**config.mk**
```make
export PLATFORM = asap7
export DESIGN_NAME = cmp_sub_pipe
export DESIGN_NICKNAME = d
export VERILOG_FILES = /design/src/rtl/tts_pkg.sv /design/src/rtl/cmp_split_lane.sv /design/src/rtl/cmp_sub_pipe.sv
export SDC_FILE = /design/constraint.sdc
export NUM_CORES = 1
export LEC_CHECK = 0
export BUFFER_PORTS_ARGS = -buffer_cell BUFx2_ASAP7_75t_R
export CORE_AREA = 1.2 1.2 13.4 13.6
export CORNER = BC
export CTS_CLUSTER_SIZE = 10
export DETAILED_ROUTE_END_ITERATION = 10
export DIE_AREA = 0 0 14.6 14.8
export MAX_ROUTING_LAYER = M5
export PLACE_DENSITY = 0.89
export SLEW_MARGIN = 10
export SYNTH_ARGS = -nofsm -noshare
export SYNTH_HDL_FRONTEND = slang
export SYNTH_SLANG_ARGS = --single-unit
```
**constraint.sdc**
```tcl
# times in ps, capacitances in fF
create_clock -name clk -period 220 [get_ports clk]
set_input_delay 11 -clock clk [delete_from_list [all_inputs] [get_ports clk]]
set_output_delay 11 -clock clk [all_outputs]
set_load 2 [all_outputs]
```
**src/rtl/tts_pkg.sv**
```systemverilog
// Shared types for the strategy comparator: compare mode encoding and mode evaluation.
package tts_pkg;

  typedef enum logic [1:0] {
    CMP_GT = 2'd0,
    CMP_GE = 2'd1,
    CMP_LT = 2'd2,
    CMP_EQ = 2'd3
  } cmp_mode_t;

  // Maps combined greater/equal flags onto the requested relation.
  function automatic logic mode_result(input cmp_mode_t m, input logic gt, input logic eq);
    logic r;
    r = 1'b0;
    case (m)
      CMP_GT:  r = gt;
      CMP_GE:  r = gt | eq;
      CMP_LT:  r = ~gt & ~eq;
      CMP_EQ:  r = eq;
      default: r = 1'b0;
    endcase
    return r;
  endfunction

endpackage

```
**src/rtl/cmp_split_lane.sv**
```systemverilog
// One compare channel: registered early (LSB) / late (MSB) partial compares,
// then combinational combine and mode selection from those registers.
module cmp_split_lane
  import tts_pkg::*;
#(
  parameter int unsigned SUB_DATA_WIDTH  = 32,
  parameter int unsigned SUB_EARLY_WIDTH = 24
) (
  input  logic                      clk,
  input  logic                      reset,
  input  logic                      load_i,
  input  logic [SUB_DATA_WIDTH-1:0] hi_i,
  input  logic [SUB_DATA_WIDTH-1:0] lo_i,
  input  cmp_mode_t                 mode_i,
  input  logic                      en_i,
  output logic                      cond_c
);

  generate
    if (SUB_EARLY_WIDTH < 1 || SUB_EARLY_WIDTH > SUB_DATA_WIDTH - 1) begin : g_bad_split
      $error("cmp_split_lane: SUB_EARLY_WIDTH must be in 1..SUB_DATA_WIDTH-1");
    end
  endgenerate

  logic      lo_gt_q, lo_eq_q, hi_gt_q, hi_eq_q;
  logic      lo_gt_d, lo_eq_d, hi_gt_d, hi_eq_d;
  cmp_mode_t mode_q;
  logic      en_q;
  logic      gt_c, eq_c;

  // Magnitude compares only; no subtraction, so all-ones vs zero cannot overflow.
  always_comb begin
    lo_gt_d = hi_i[SUB_EARLY_WIDTH-1:0] >  lo_i[SUB_EARLY_WIDTH-1:0];
    lo_eq_d = hi_i[SUB_EARLY_WIDTH-1:0] == lo_i[SUB_EARLY_WIDTH-1:0];
    hi_gt_d = hi_i[SUB_DATA_WIDTH-1:SUB_EARLY_WIDTH] >  lo_i[SUB_DATA_WIDTH-1:SUB_EARLY_WIDTH];
    hi_eq_d = hi_i[SUB_DATA_WIDTH-1:SUB_EARLY_WIDTH] == lo_i[SUB_DATA_WIDTH-1:SUB_EARLY_WIDTH];
  end

  // Registers only load on accepted beats so results hold while idle.
  always_ff @(posedge clk) begin
    if (reset) begin
      lo_gt_q <= 1'b0;
      lo_eq_q <= 1'b0;
      hi_gt_q <= 1'b0;
      hi_eq_q <= 1'b0;
      mode_q  <= CMP_GT;
      en_q    <= 1'b0;
    end else if (load_i) begin
      lo_gt_q <= lo_gt_d;
      lo_eq_q <= lo_eq_d;
      hi_gt_q <= hi_gt_d;
      hi_eq_q <= hi_eq_d;
      mode_q  <= mode_i;
      en_q    <= en_i;
    end
  end

  always_comb begin
    gt_c   = hi_gt_q | (hi_eq_q & lo_gt_q);
    eq_c   = hi_eq_q & lo_eq_q;
    cond_c = mode_result(mode_q, gt_c, eq_c) & en_q;
  end

endmodule

```
**src/rtl/cmp_sub_pipe.sv**
```systemverilog
// Multi-channel split comparator with any-hit flag and lowest-hit channel index;
// latency 1 (SUB_PIPE=0) or 2 (SUB_PIPE=1).
module cmp_sub_pipe
  import tts_pkg::*;
#(
  parameter  int unsigned NUM_CH          = 4,
  parameter  int unsigned SUB_DATA_WIDTH  = 32,
  parameter  int unsigned SUB_EARLY_WIDTH = 24,
  parameter  int unsigned SUB_PIPE        = 0,
  localparam int unsigned IDX_W           = (NUM_CH > 1) ? $clog2(NUM_CH) : 1
) (
  input  logic                             clk,
  input  logic                             reset,
  input  logic                             in_valid,
  input  logic [NUM_CH*SUB_DATA_WIDTH-1:0] value_hi,
  input  logic [NUM_CH*SUB_DATA_WIDTH-1:0] value_lo,
  input  logic [NUM_CH*2-1:0]              mode,
  input  logic [NUM_CH-1:0]                ch_en,
  output logic                             out_valid,
  output logic [NUM_CH-1:0]                cond_true,
  output logic                             any_true,
  output logic [IDX_W-1:0]                 first_idx
);

  logic              s1_valid_q;
  logic [NUM_CH-1:0] cond_c;
  logic              any_c;
  logic [IDX_W-1:0]  first_idx_c;

  always_ff @(posedge clk) begin
    if (reset) s1_valid_q <= 1'b0;
    else       s1_valid_q <= in_valid;
  end

  for (genvar c = 0; c < int'(NUM_CH); c++) begin : g_lane
    cmp_split_lane #(
      .SUB_DATA_WIDTH (SUB_DATA_WIDTH),
      .SUB_EARLY_WIDTH(SUB_EARLY_WIDTH)
    ) u_lane (
      .clk   (clk),
      .reset (reset),
      .load_i(in_valid),
      .hi_i  (value_hi[c*SUB_DATA_WIDTH +: SUB_DATA_WIDTH]),
      .lo_i  (value_lo[c*SUB_DATA_WIDTH +: SUB_DATA_WIDTH]),
      .mode_i(cmp_mode_t'(mode[c*2 +: 2])),
      .en_i  (ch_en[c]),
      .cond_c(cond_c[c])
    );
  end

  // Priority encoder: descending scan leaves the lowest hitting channel.
  always_comb begin
    any_c       = |cond_c;
    first_idx_c = '0;
    for (int c = int'(NUM_CH) - 1; c >= 0; c--) begin
      if (cond_c[c]) first_idx_c = IDX_W'(c);
    end
  end

  generate
    if (SUB_PIPE != 0) begin : g_pipe
      logic              out_valid_q;
      logic [NUM_CH-1:0] cond_q;
      logic              any_q;
      logic [IDX_W-1:0]  first_idx_q;

      always_ff @(posedge clk) begin
        if (reset) begin
          out_valid_q <= 1'b0;
          cond_q      <= '0;
          any_q       <= 1'b0;
          first_idx_q <= '0;
        end else begin
          out_valid_q <= s1_valid_q;
          if (s1_valid_q) begin
            cond_q      <= cond_c;
            any_q       <= any_c;
            first_idx_q <= first_idx_c;
          end
        end
      end

      assign out_valid = out_valid_q;
      assign cond_true = cond_q;
      assign any_true  = any_q;
      assign first_idx = first_idx_q;
    end else begin : g_direct
      assign out_valid = s1_valid_q;
      assign cond_true = cond_c;
      assign any_true  = any_c;
      assign first_idx = first_idx_c;
    end
  endgenerate

endmodule
```
# == Word level (Yosys, flattened, before mapping) ==
# Cells that the tools add are included.
# word_totals
reg_bits,29
latch_bits,0
mem_bits_rw,0
rom_bits,0
output_inout_bits,8
wordCells,98
mem_count,0
# op_classes
n_addsub,0
multipliers,0
n_div,0
n_lt_le_gt_ge,8
n_eq_ne,20
shift,0
n_mux,8
bitwise_logic,32
n_reduce_logical,5
# ops
op,n
24-bit equality test,4
24-bit > comparator,4
8-bit equality test,4
8-bit > comparator,4
1-bit bitwise AND,16
2-bit equality test (second input constant),8
1-bit case mux with 4 select lines,4
2-bit by 1-bit equality test with 1-bit output (second input constant),4
2-bit logical NOT,4
2-bit 2-to-1 mux,4
1-bit NOT,8
1-bit bitwise OR,8
4-bit OR reduction,1

# == Depth between registers and ports, before layout ==
# Gate-level depths: netlist (run 1).
# logic_depth
ltp_word,10
mapped_depth,7

# == Cells and area by module ==
# A second synthesis (run 1) with hierarchy kept.
# unflattened
cells_unflattened,666
hier_area_um2,75.437
# by_module_without_submodules
mod,n_inst,cells_per_inst,area_each_um2,seq_area_each_um2
cmp_split_lane,4,164,18.604,2.041
cmp_sub_pipe,1,10,1.021,0.292

# == Worst setup path before layout (run 1) ==
# Ideal clock, no wire load.
# synth_path
path_type,register -> output
start,register g_lane[0].u_lane.mode_q[1]
end,output any_true
arrival_ps,143.7
required_ps,209.0
setup_slack_ps,65.3
stages_incl_launch_ff,7
cell_sequence,DFFHQNx1 -> INVx1 -> OA22x2 -> OAI22x1 -> OA21x2 -> BUFx2 -> OR4x1
# synth_between
elab_chain_len,4
word_cells_on_any_way,7
# synth_rtl
item,line_no,rtl
start: declaration,cmp_split_lane.sv:27,cmp_mode_t mode_q;
start signal: assignment,cmp_split_lane.sv:53,mode_q <= mode_i;
2-bit equality test (tied with other cells),tts_pkg.sv:15,case (m)
1-bit case mux with 4 select lines *,tts_pkg.sv:15,
1-bit bitwise AND *,cmp_split_lane.sv:61,"cond_c = mode_result(mode_q, gt_c, eq_c) & en_q;"
net g_lane[0].u_lane.cond_c,cmp_split_lane.sv:16,output logic cond_c
4-bit OR reduction *,cmp_sub_pipe.sv:53,any_c = |cond_c;
end: declaration,cmp_sub_pipe.sv:21,"output logic any_true,"
# The timed path passes the listed nets; every way through them passes the cells marked *.

# == Worst setup path in the final report (run 1) ==
# layout_path
start,register g_lane[2].u_lane.lo_gt_q
end,output any_true
# layout_between
elab_chain_len,7
word_cells_on_any_way,8
# layout_rtl
item,line_no,rtl
start: declaration,cmp_split_lane.sv:25,"logic lo_gt_q, lo_eq_q, hi_gt_q, hi_eq_q;"
start signal: assignment,cmp_split_lane.sv:49,lo_gt_q <= lo_gt_d;
1-bit bitwise AND *,cmp_split_lane.sv:59,gt_c = hi_gt_q | (hi_eq_q & lo_gt_q);
1-bit bitwise OR *,cmp_split_lane.sv:59,
1-bit NOT,tts_pkg.sv:18,CMP_LT: r = ~gt & ~eq;
1-bit bitwise AND,tts_pkg.sv:18,
1-bit case mux with 4 select lines *,tts_pkg.sv:15,
1-bit bitwise AND *,cmp_split_lane.sv:61,
4-bit OR reduction *,cmp_sub_pipe.sv:53,
# Mark *: on every way between the ends. The rest lies on a longest branch, timed or not.

==> results.md, run 1 <==
* # setup viols final at 0
* Syn Area/Cell at 0.113 µm²
* Max cap viols at 0
* CP Class: flop to output port
* Setup bufs post-CTS at 0
* Std-Cell Rows at 45
* Drt wl/cell at 1.76 µm
* Crit path top cell by count: AO21x1
* DP Area at roughly 94 µm²
* Gr usage total at between 10% and 20%
* DIE AREA at 216 µm²
* CTS root buf: BUFx4
* Initial Utilization at between 40% and 50%
* Min Tclk post-route at ~210 ps
* Maximum vdd drop at roughly 2.8 mV
* CP Cell Sequence: AO21x1 > AND4x1 > AOI21x1 > AO21x1 > INVx1 > OR4x1 > BUFx2
* Boundary Pins at 279
* Pwr per Cell Area at ~9100 nW/µm²
* Measured slew at the worst slew-check pin at approximately 90 ps
* FF-to-FF path depth at 4
* Post-route cell area at 95.7 µm²
* WL final at ~1800 µm
* Die width at approximately 15 µm
* Longest Clk Path Bufs at 2
* Routed vias at roughly 6600
* Post-route ant nets at 0
* Hold Path Class: primary input to flop
* Largest net degree at the start of global routing at 22
* Total CTS buffers at 5
* Number of fill cells at 768
* CP peak stage delay at around 46 ps
* Status: completed
* Tcrit/Tclk final at between 90% and 100%
* Hold buffers post-CTS at 13
* Crit. End Element: output port
* Share of layout cells above drive strength 1 at about three fifths
* H-Tree Depth at 2
* Layout net count at 1196
* PortBufs at about 280
* Diodes inserted at 0
* Floorplan die height at around 15 µm
* Routability cong. at ~0.61
* Drt pass-1 iters at 4
* Critical path startpoint: g_lane[2].u_lane.lo_gt_q
* Final WS setup at approximately 11 ps
* CP endpoint: any_true
* Post-synthesis cell area at 72.1 µm²
* Slew Viols, Final at 0
* Slew headroom at a little under three quarters
* Multi-input logic area at roughly 56 µm²
* Critical path startpoint category: flop
* First-pass GRT wire length at 2780 µm
* Leakage at about 60 nW
* Area Growth Syn to Fin at 32.7%
* R2R Setup Slk at between 100 and 150 ps
* Worst-path clk slew at ~14 ps
* Core Box Area at 148 µm²
* Seq. cell area at approximately 8.5 µm²
* DR DRC count at 0
* #FFs+latches synth at 29
* Register area share after synthesis at between 10% and 20%
* Mapped Cells at 640
* Skew final at 0 ps
* Gr ovfl total at 0
* Endpoints failing hold at 0
* DP HPWL at between 1500 and 2000 µm
* Yosys cell types at 37
* CTS tree: built
* Syn_nets at 911
* CP max-delay cell: DFFHQNx1
* Initial DRC count at approximately 140
* Post-Place Worst Slack at between 40 and 50 ps
* R2r startpoint: g_lane[2].u_lane.lo_gt_q
* Post-CTS Resized at 0
* Clock sinks at 29
* Worst path required time at 209 ps
* Skew-Pair Late Insertion Delay at 39 ps
* Yosys warns at 1
* Fin Setup TNS at 0 ps
* CP Max Fanout at 4
* Max Clk Rate at ~4.8 GHz
* Final Total Pwr at 0.000870 W
* Worst R2R End: g_lane[2].u_lane.lo_gt_q
* Vias in the first global route at approximately 6800
* Arr. time, crit path at ~200 ps
* RSZ-0062 raised after global routing: false
* Vias per cell at between 6 and 7
==> per-stage QoR <==
stage               std cells  hold WS, ps  utilization [%]
floorplan                 640         21.7                -
global placement          995         33.3             63.7
detailed placement        995         33.3             63.7
CTS                      1015         1.88             64.8
global route             1015         1.64             64.8
finish                   1015         2.34             64.8
==> critical path: cells and delay by family, from the launching register on <==
kind                   cells  cell delay, ps
AOI/OAI and AO/OA          3              46
buffers and inverters      2              26
DFF                        1              46
and+or+nand+nor            2              40
==> layer usage <==
| metal | track usage (%) | share of wire (%) | up-vias | wire length, µm |
|---|---|---|---|---|
| M5 | 5.76 | 11 | 0 | 199 |
| M3 | 18.7 | 43 | 422 | 770 |
| M4 | 5.11 | 13 | 168 | 225 |
| M2 | 18.1 | 33 | 3276 | 593 |
| M1 | - | - | 2759 | - |
| M6 | - | 0 | 0 | 0 |
| M7 | - | 0 | - | 0 |
==> logic make-up after synthesis <==
kind of cell | count (synthesis) | share of synthesized area (%)
simple gates | 121 | 15.7
xor+xnor | 93 | 20.9
buf+inv | 169 | 10.9
flops | 29 | 11.7
compound gates | 204 | 36.4
fa+ha+maj | 24 | 4.37
==> cells in the mapped netlist, drive strengths merged <==
master | instances | share of area, %
AND2 | 28 | 3.4
AND3 | 16 | 1.9
AND4 | 16 | 2.3
AND5 | 5 | 1.1
AO21 | 32 | 3.9
AO211 | 3 | 0.97
AO22 | 25 | 4.5
AO221 | 7 | 1.4
AO31 | 6 | 1.9
AO32 | 4 | 0.65
AOI21 | 18 | 2.9
AOI211 | 2 | 0.49
AOI22 | 11 | 2.2
AOI221 | 5 | 1.4
BUF | 15 | 1.6
DFFHQN | 29 | 12
INV | 154 | 9.3
MAJ | 24 | 4.4
NAND2 | 29 | 3.5
NOR2 | 3 | 0.36
NOR3 | 2 | 0.44
OA21 | 17 | 2.4
OA211 | 52 | 8.4
OA22 | 5 | 1.0
OA221 | 5 | 1.6
OA31 | 3 | 0.91
OAI21 | 5 | 0.81
OAI22 | 4 | 0.81
OR2 | 15 | 1.8
OR3 | 4 | 0.49
OR4 | 3 | 0.42
XNOR2 | 84 | 19
XOR2 | 9 | 2.0
==> how the worst min path moves through the flow <==
stage	depth (start not counted)	startpoint	slack (ps)	to
after floorplan	1	ch_en[0]	22	g_lane[0].u_lane.en_q
after global placement	2	mode[5]	33	g_lane[2].u_lane.mode_q[1]
after detailed placement	2	mode[5]	33	g_lane[2].u_lane.mode_q[1]
after CTS	3	mode[5]	2	g_lane[2].u_lane.mode_q[1]
after global routing	3	mode[0]	2	g_lane[0].u_lane.mode_q[0]
final	3	reset	2	g_lane[2].u_lane.hi_gt_q
==> sequential cells by signal (all words and copies together) (netlist names) <==
name and count:
g_lane.u_lane.lo_eq_q 4, g_lane.u_lane.en_q 4, g_lane.u_lane.mode_q 8, g_lane.u_lane.hi_gt_q 4, g_lane.u_lane.lo_gt_q 4, g_lane.u_lane.hi_eq_q 4, out_valid 1
==> final cells by class <==
cell class | instances | area share [%]
clock buffer | 7 | 0.731
multi-input combinational | 442 | 58.3
tap | 90 | 2.74
inverter | 154 | 7.04
sequential | 29 | 8.83
timing repair buffer | 293 | 22.3
==> cell usage in the layout (no fill, tap or decap), types with 4 or more instances in the layout <==
| cell type | Yosys | routed |
|---|---|---|
| AOI21x1 | 18 | 18 |
| OA21x2 | 17 | 17 |
| AND3x1 | 16 | 16 |
| OAI22x1 | 4 | 4 |
| BUFx2 | 14 | 292 |
| OA22x2 | 5 | 5 |
| XNOR2x1 | 10 | 10 |
| AND2x2 | 28 | 28 |
| AO22x1 | 25 | 25 |
| OR3x1 | 4 | 4 |
| OR2x2 | 15 | 15 |
| XNOR2x2 | 74 | 74 |
| AOI221x1 | 5 | 5 |
| NAND2x1 | 29 | 29 |
| XOR2x2 | 9 | 9 |
| INVx1 | 154 | 154 |
| AO31x2 | 6 | 6 |
| AOI22x1 | 11 | 11 |
| OAI21x1 | 5 | 5 |
| AND5x1 | 4 | 4 |
| AND4x1 | 16 | 16 |
| MAJx2 | 24 | 24 |
| AO32x1 | 4 | 4 |
| OA211x2 | 52 | 52 |
| OA221x2 | 5 | 5 |
| BUFx4 | 0 | 5 |
| DFFHQNx1 | 29 | 29 |
| AO221x1 | 6 | 6 |
| AO21x1 | 32 | 32 |
==> where the power goes <==
part | internal, W | switching [W]
clock network | 0.0000710 | 0.0000651
registers | 0.000213 | 0.0000116
logic | 0.000307 | 0.000202
Note: power is estimated with default switching activity, not from simulation.
==> run 2: changes to the inputs <==
CTS_BUF_LIST = BUFx8_ASAP7_75t_R   (was default)
==> run 2 against run 1 <==
First-iteration DRC count is 9.7% lower. Clock power rose by 42%. Hold slack better by 5.9 ps. Global-route usage hardly changed.
==> results.md, run 2 (synthesized netlist as in run 1, its figures left out) <==
* Status: completed (unchanged)
* CP peak stage delay at 45 ps (was 46 ps)
* DIE AREA at 216 µm² (unchanged)
* Worst path required time at 209 ps (about the same)
* Vias per cell at 6.54 (was 6.53)
* CP Class: flop to output port (unchanged)
* Vias in the first global route at 6782 (was 6769)
* Floorplan die height at 14.8 µm (unchanged)
* Reg with most FFs: g_lane.u_lane.mode_q (unchanged)
* Core Box Area at 148 µm² (unchanged)
* First-pass GRT wire length at 2780 µm (about the same)
* Skew final at 0 ps (unchanged)
* Largest net degree at the start of global routing at 22 (unchanged)
* Die width at 14.6 µm (unchanged)
* Maximum vdd drop at 3.45 mV (was 2.80 mV)
* Initial Utilization at 48.9% (unchanged)
* Routability cong. at 0.615 (unchanged)
* Leakage at 60.7 nW (was 60.3 nW)
* Diodes inserted at 0 (unchanged)
* Drt pass-1 iters at 3 (was 4)
* Gr usage total at 12.6% (about the same)
* H-Tree Depth at 2 (unchanged)
* Crit. End Element: output port (unchanged)
* Skew-Pair Late Insertion Delay at 34 ps (was 39 ps)
* Number of flip-flops in the largest register at 8 (unchanged)
* Most frequent cells in the layout: BUFx2 (291), INVx1 (155), XNOR2x2 (74) (was BUFx2 (292), INVx1 (154), XNOR2x2 (74))
* Post-route ant nets at 0 (unchanged)
* Post-CTS Resized at 0 (unchanged)
* Psw at 0.000283 W (was 0.000279 W)
* Area Growth Syn to Fin at 33.2% (was 32.7%)
* Hold slack at 8.21 ps (was 2.34 ps)
* Max Clk Rate at 4.91 GHz (was 4.79 GHz)
* Final core occ at 65.1% (was 64.8%)
* # setup viols final at 0 (unchanged)
* Commonest non-fill, non-tap cell in the layout: BUFx2 (unchanged)
* Share of layout cells above drive strength 1 at 58.6% (was 58.7%)
* Initial DRC count at 130 (was 144)
* Pwr per Cell Area at 9660 nW/µm² (was 9090 nW/µm²)
* Buffers & Inverters on Critical Path at 2 (unchanged)
* Routed vias at 6641 (was 6625)
* Gr ovfl total at 0 (unchanged)
* Slew headroom at 71.4% (was 72.0%)
* Boundary Pins at 279 (unchanged)
* M2 WL at 597 µm (was 593 µm)
* PortBufs at 278 (unchanged)
* Critical path startpoint category: flop (unchanged)
* Total CTS buffers at 5 (unchanged)
* Slew Viols, Final at 0 (unchanged)
* Drt wl/cell at 1.77 µm (was 1.76 µm)
* Max cap viols at 0 (unchanged)
* RSZ-0062 raised after global routing: false (unchanged)
* Longest Clk Path Bufs at 2 (unchanged)
* P_int at 0.000645 W (was 0.000591 W)
* Endpoints failing hold at 0 (unchanged)
* Clock sinks at 29 (unchanged)
* Tcrit/Tclk final at 92.5% (was 95.0%)
* Clock power frac at 20.8% (was 15.6%)
* Routed length on M4 at 225 µm (unchanged)
* Crit-path leading delay family: compound AO/OA/AOI/OAI gates (was flip-flops)
* CP Max Fanout at 4 (unchanged)
* DR DRC count at 0 (unchanged)
* Layout net count at 1196 (unchanged)
* Crit path top cell by count: AO21x1 (unchanged)
* CP max-delay cell: DFFHQNx1 (unchanged)
* CTS tree: built (unchanged)
* CP Cell Sequence: AO21x1 > AND4x1 > AOI21x1 > AO21x1 > INVx1 > OR4x1 > BUFx2 (unchanged)
* WL final at 1800 µm (was 1790 µm)
* Min Tclk post-route at 204 ps (was 209 ps)
* Hold Path Class: primary input to flop (unchanged)
* Measured slew at the worst slew-check pin at 91.5 ps (was 89.7 ps)
* DP HPWL at 1630 µm (unchanged)
* Worst-path clk slew at 10 ps (was 14 ps)
* R2R Setup Slk at 103 ps (was 104 ps)
* Number of fill cells at 771 (was 768)
* Part of the power in registers at 24.3% (was 25.8%)
* Arr. time, crit path at 193 ps (was 198 ps)
* Std-Cell Rows at 45 (unchanged)
* Switch share at 30.5% (was 32.1%)
* CTS root buf: BUFx8 (was BUFx4)
* Combinational Power Share at 54.9% (was 58.6%)
* M3 wire len at 776 µm (was 770 µm)
* Fin Setup TNS at 0 ps (unchanged)
[run 2: worst paths after layout]
kind,startpoint,endpoint,cells after the start
max,g_lane[2].u_lane.lo_gt_q,any_true,7
min,mode[5],g_lane[2].u_lane.mode_q[1],3
max reg2reg,g_lane[2].u_lane.lo_gt_q,g_lane[2].u_lane.lo_gt_q,4
min reg2reg,g_lane[2].u_lane.hi_gt_q,g_lane[2].u_lane.hi_gt_q,2
[run 2: worst reg2reg max path, stage by stage, from the launching register on]
cell and delay [ps]:
DFFHQNx1 46, INVx1 8, AO32x1 22, OR3x1 22, OA31x2 17
[run 2: final cells by class]
class | count | area (µm²) | area share (%)
Sequential cell | 29 | 8.46 | 8.80
Multi-Input combinational cell | 442 | 55.8 | 58.1
Tap cell | 90 | 2.62 | 2.73
Inverter | 154 | 6.74 | 7.01
Clock buffer | 6 | 1.05 | 1.09
Timing Repair Buffer | 293 | 21.4 | 22.3
Clock inverter | 1 | 0.0437 | 0.0455
[run 2: timing repair]
item,4_1_cts,5_1_grt
endpoints found under the hold margin,16,0
setup buffers,0,0
hold buffers,13,0
[run 2: power groups by stage]
stage / Sequential, W / Combinational (W) / Clock, W
detailed placement: 0.000230 / 0.000504 / 0
global route: 0.000226 / 0.000532 / 0.000202
global placement: 0.000230 / 0.000499 / 0
floorplan: 0.000229 / 0.000331 / 0
CTS: 0.000225 / 0.000511 / 0.000196
finish: 0.000225 / 0.000510 / 0.000193
[run 2: metrics by stage]
step	instances	worst slack, ps	power [W]	cell area, µm²
6_report	1015	16.5	0.000928	96.1
5_1_grt	1015	8.83	0.000960	96.1
4_1_cts	1015	16.1	0.000932	96.1
3_5_place_dp	995	46.6	0.000734	94.1
3_3_place_gp	995	49.1	0.000729	94.1
2_1_floorplan	640	65.3	0.000560	72.1
[run 2: layer usage]
layer	vias to the layer above	share of wire, %	GRT usage (%)
M7	-	0	-
M6	0	0	-
M5	0	11	5.70
M4	166	13	5.11
M3	412	43	18.7
M2	3304	33	18.2
M1	2759	-	-
==> run 3: changes to the inputs <==
CORE_AREA = 1.2 1.2 13.2 13.4   (was 1.2 1.2 13.4 13.6)
DIE_AREA = 0 0 14.4 14.6   (was 0 0 14.6 14.8)
PLACE_DENSITY = 0.94   (was 0.89)
SYNTH_HIERARCHICAL = 1   (was default)
SYNTH_MINIMUM_KEEP_SIZE = 0   (was default)
==> run 3 against run 2 <==
Utilization grew 5.3 points. Largest power group unchanged. Sequential share of layout area down 0.33 points. Clock-buffer cell count unchanged. Die area decreased by 2.7%. Area after synthesis is 4.6% higher. Synthesized cell count is 4.1% higher. Global-route usage increased by 0.81 points. Fmax down 4.7%. Critical path type unchanged.
==> results.md, run 3 <==
* RSZ-0062 raised after global routing: false (unchanged)
* Switch share at 31.6% (was 30.5%)
* Fin Setup TNS at 0 ps (unchanged)
* Layout net count at 1232 (was 1196)
* CTS tree: built (unchanged)
* Routed vias at 6809 (was 6641)
* Routability cong. at 0.644 (was 0.615)
* P_int at 0.000655 W (was 0.000645 W)
* DIE AREA at 210 µm² (was 216 µm²)
* Leakage at 62.8 nW (was 60.7 nW)
* Floorplan die height at 14.6 µm (was 14.8 µm)
* Syn_nets at 937 (was 911)
* Diodes inserted at 0 (unchanged)
* Buffers & Inverters on Critical Path at 1 (was 2)
* First-pass GRT wire length at 2950 µm (was 2780 µm)
* Tcrit/Tclk final at 97.0% (was 92.5%)
* Max cap viols at 0 (unchanged)
* R2r startpoint: g_lane[0].u_lane/lo_gt_q (was g_lane[2].u_lane.lo_gt_q)
* Ys async rst share at 0% (unchanged)
* Initial Utilization at 53.2% (was 48.9%)
* CP Max Fanout at 4 (unchanged)
* Most frequent cells in the layout: BUFx2 (290), INVx1 (168), OA211x2 (48), XNOR2x2 (48) (was BUFx2 (291), INVx1 (155), XNOR2x2 (74))
* Syn Area/Cell at 0.113 µm² (about the same)
* DP HPWL at 1670 µm (was 1630 µm)
* Post-route ant nets at 0 (unchanged)
* Drt wl/cell at 1.73 µm (was 1.77 µm)
* Maximum vdd drop at 3.49 mV (was 3.45 mV)
* Part of the power in registers at 23.7% (was 24.3%)
* Vias in the first global route at 7082 (was 6782)
* CP Cell Sequence: AO21x1 > AND4x1 > AOI21x1 > OA21x2 > NOR2x1 > OR4x2 > BUFx2 (was AO21x1 > AND4x1 > AOI21x1 > AO21x1 > INVx1 > OR4x1 > BUFx2)
* PortBufs at 278 (unchanged)
* Pwr per Cell Area at 9580 nW/µm² (was 9660 nW/µm²)
* CP max-delay cell: DFFHQNx1 (unchanged)
* Yosys warns at 36 (was 1)
* Gr usage total at 13.4% (was 12.6%)
* Boundary Pins at 279 (unchanged)
* Post-synth top cells: INVx1 (167), OA211x2 (48), XNOR2x2 (48) (was INVx1 (154), XNOR2x2 (74), OA211x2 (52))
* Slew Viols, Final at 0 (unchanged)
* Arr. time, crit path at 202 ps (was 193 ps)
* Slew headroom at 73.1% (was 71.4%)
* Post-synthesis cell area at 75.4 µm² (was 72.1 µm²)
* Combinational Power Share at 56.2% (was 54.9%)
* WL final at 1820 µm (was 1800 µm)
* Share of layout cells above drive strength 1 at 56.4% (was 58.6%)
* Cell accounting for the most synthesized area: DFFHQNx1 (was XNOR2x2)
* Gr ovfl total at 0 (unchanged)
* Skew-Pair Late Insertion Delay at 35 ps (was 34 ps)
* Number of fill cells at 722 (was 771)
* Std-Cell Rows at 44 (was 45)
* Initial DRC count at 140 (was 130)
* DR DRC count at 0 (unchanged)
* Worst-path clk slew at 10 ps (about the same)
* Die width at 14.4 µm (was 14.6 µm)
* Commonest non-fill, non-tap cell in the layout: BUFx2 (unchanged)
* DP Area at 97.8 µm² (was 94.1 µm²)
* CP endpoint: any_true (unchanged)
* Worst R2R End: g_lane[0].u_lane/lo_gt_q (was g_lane[2].u_lane.lo_gt_q)
* Vias per cell at 6.49 (was 6.54)
* Longest Clk Path Bufs at 2 (unchanged)
* Measured slew at the worst slew-check pin at 86.2 ps (was 91.5 ps)
* Synth top area share at 11.2% (was 16.5%)
* # setup viols final at 0 (unchanged)
* Dominant cells by area after synthesis: DFFHQNx1 (11%), XNOR2x2 (10%), INVx1 (9.7%) (was XNOR2x2 (16%), DFFHQNx1 (12%), INVx1 (9.3%))
* Crit-path leading delay family: simple AND/OR/NAND/NOR gates (was compound AO/OA/AOI/OAI gates)
* Crit. End Element: output port (unchanged)
* Main synth FF type: DFFHQNx1 (unchanged)
* Drt pass-1 iters at 6 (was 3)
* Most frequent cell after synthesis: INVx1 (unchanged)
* CP Class: flop to output port (unchanged)
* Yosys cell types at 35 (was 37)
* CP Depth at 7 (unchanged)
* Total CTS buffers at 5 (unchanged)
* Mapped Cells at 666 (was 640)
* Max Clk Rate at 4.68 GHz (was 4.91 GHz)
* Clock sinks at 29 (unchanged)
* Post-route cell area at 99.9 µm² (was 96.1 µm²)
* Worst path required time at 209 ps (about the same)
* Status: completed (unchanged)
* H-Tree Depth at 2 (unchanged)
* Clock power frac at 20.0% (was 20.8%)
* Critical path startpoint category: flop (unchanged)
* Psw at 0.000302 W (was 0.000283 W)
* CP peak stage delay at 43 ps (was 45 ps)
* Critical path startpoint: g_lane[1].u_lane/lo_gt_q (was g_lane[2].u_lane.lo_gt_q)
* Reg with most FFs: g_lane.u_lane/mode_q (was g_lane.u_lane.mode_q)
* Largest net degree at the start of global routing at 26 (was 22)
* Number of flip-flops in the largest register at 8 (unchanged)
* Hold Path Class: primary input to flop (unchanged)
* CTS root buf: BUFx8 (unchanged)
* Min Tclk post-route at 213 ps (was 204 ps)
* Area Growth Syn to Fin at 32.4% (was 33.2%)
* #FFs+latches synth at 29 (unchanged)
* Core Box Area at 142 µm² (was 148 µm²)
* Endpoints failing hold at 0 (unchanged)
* R2R Setup Slk at 94 ps (was 103 ps)
* FF-to-FF path depth at 5 (was 4)
* Register area share after synthesis at 11.2% (was 11.7%)
* Skew final at 0 ps (unchanged)
run 3: changes by cell type after synthesis, sizes merged, moves of 7 or more:
cell | before | now
INV | 154 | 171
OR3 | 4 | 16
OA21 | 17 | 29
OAI21 | 5 | 12
OA31 | 3 | 12
BUF | 15 | 4
AO221 | 7 | 16
AO21 | 32 | 16
OR2 | 15 | 8
XNOR2 | 84 | 68
XOR2 | 9 | 32
AOI21 | 18 | 25
run 3: stage by stage:
step	cells	hold slack [ps]	util, %	power, W	worst slack [ps]
after global placement	1029	33.2	69.0	0.000757	45.4
after global routing	1049	7.16	70.5	0.000990	0.0844
after floorplan	666	6.81	-	0.000577	59.9
after detailed placement	1029	33.4	69.0	0.000763	42.7
after CTS	1048	5.86	70.4	0.000959	4.21
final	1049	7.15	70.5	0.000957	6.55
run 3: per-layer routing:
metal  vias up  routed length (µm)  global-route usage (%)
M1        2846                   -                       -
M2        3383                 596                    19.1
M3         418                 823                    20.6
M4         162                 214                    5.12
M5           0                 185                    5.87
M6           0                   0                       -
M7           -                   0                       -
run 3: area by class of cell:
cell class / count / area (µm²) / share of cell area (%)
multi-input cells: 462 / 58.9 / 59.0
clock buffers: 6 / 1.05 / 1.05
inverters: 171 / 7.54 / 7.55
clock inverters: 1 / 0.0437 / 0.0438
repair buffers: 292 / 21.3 / 21.3
well taps: 88 / 2.57 / 2.57
flip-flops and latches: 29 / 8.46 / 8.47
run 3: logic make-up (layout without fill, tap and decap cells):
logic type                 count (synthesis)  after routing  synth area share [%]
buffers and inverters                    175            470                  10.8
DFF                                       29             29                  11.2
AOI/OAI and AO/OA                        214            214                  36.9
xor gates and xnor gates                 100            100                  21.8
and+or+nand+nor                          128            128                  15.8
adders and majority gates                 20             20                  3.48
run 3: worst min-delay path by stage:
| stage | from | slack [ps] | cells past startpoint | end |
|---|---|---|---|---|
| floorplan | reset | 7 | 1 | g_lane[0].u_lane/hi_eq_q |
| global placement | mode[0] | 33 | 2 | g_lane[0].u_lane/mode_q[0] |
| detailed placement | mode[2] | 33 | 2 | g_lane[1].u_lane/mode_q[0] |
| CTS | value_hi[31] | 6 | 4 | g_lane[0].u_lane/hi_gt_q |
| global route | value_hi[31] | 7 | 4 | g_lane[0].u_lane/hi_gt_q |
| finish | value_hi[30] | 7 | 4 | g_lane[0].u_lane/hi_gt_q |
run 3: what timing repair did:
action | 4_1_cts | 5_1_grt
setup buffers | 0 | 1
hold endpoints to repair | 12 | 0
hold buffers | 12 | 0
gates resized for setup | 0 | 1
setup endpoints to repair | 0 | 2
run 3: power by group through the flow:
stage	combinational [W]	clock, W	sequential [W]
2_1_floorplan	0.000347	0	0.000230
3_3_place_gp	0.000525	0	0.000231
3_5_place_dp	0.000531	0	0.000232
4_1_cts	0.000537	0.000194	0.000227
5_1_grt	0.000561	0.000201	0.000228
6_report	0.000538	0.000192	0.000227
run 3: tightest hold or removal path, cell delays in order:
cell	delay [ps]
BUFx2	14
AOI22x1	8
OR3x1	12
NAND3x1	7
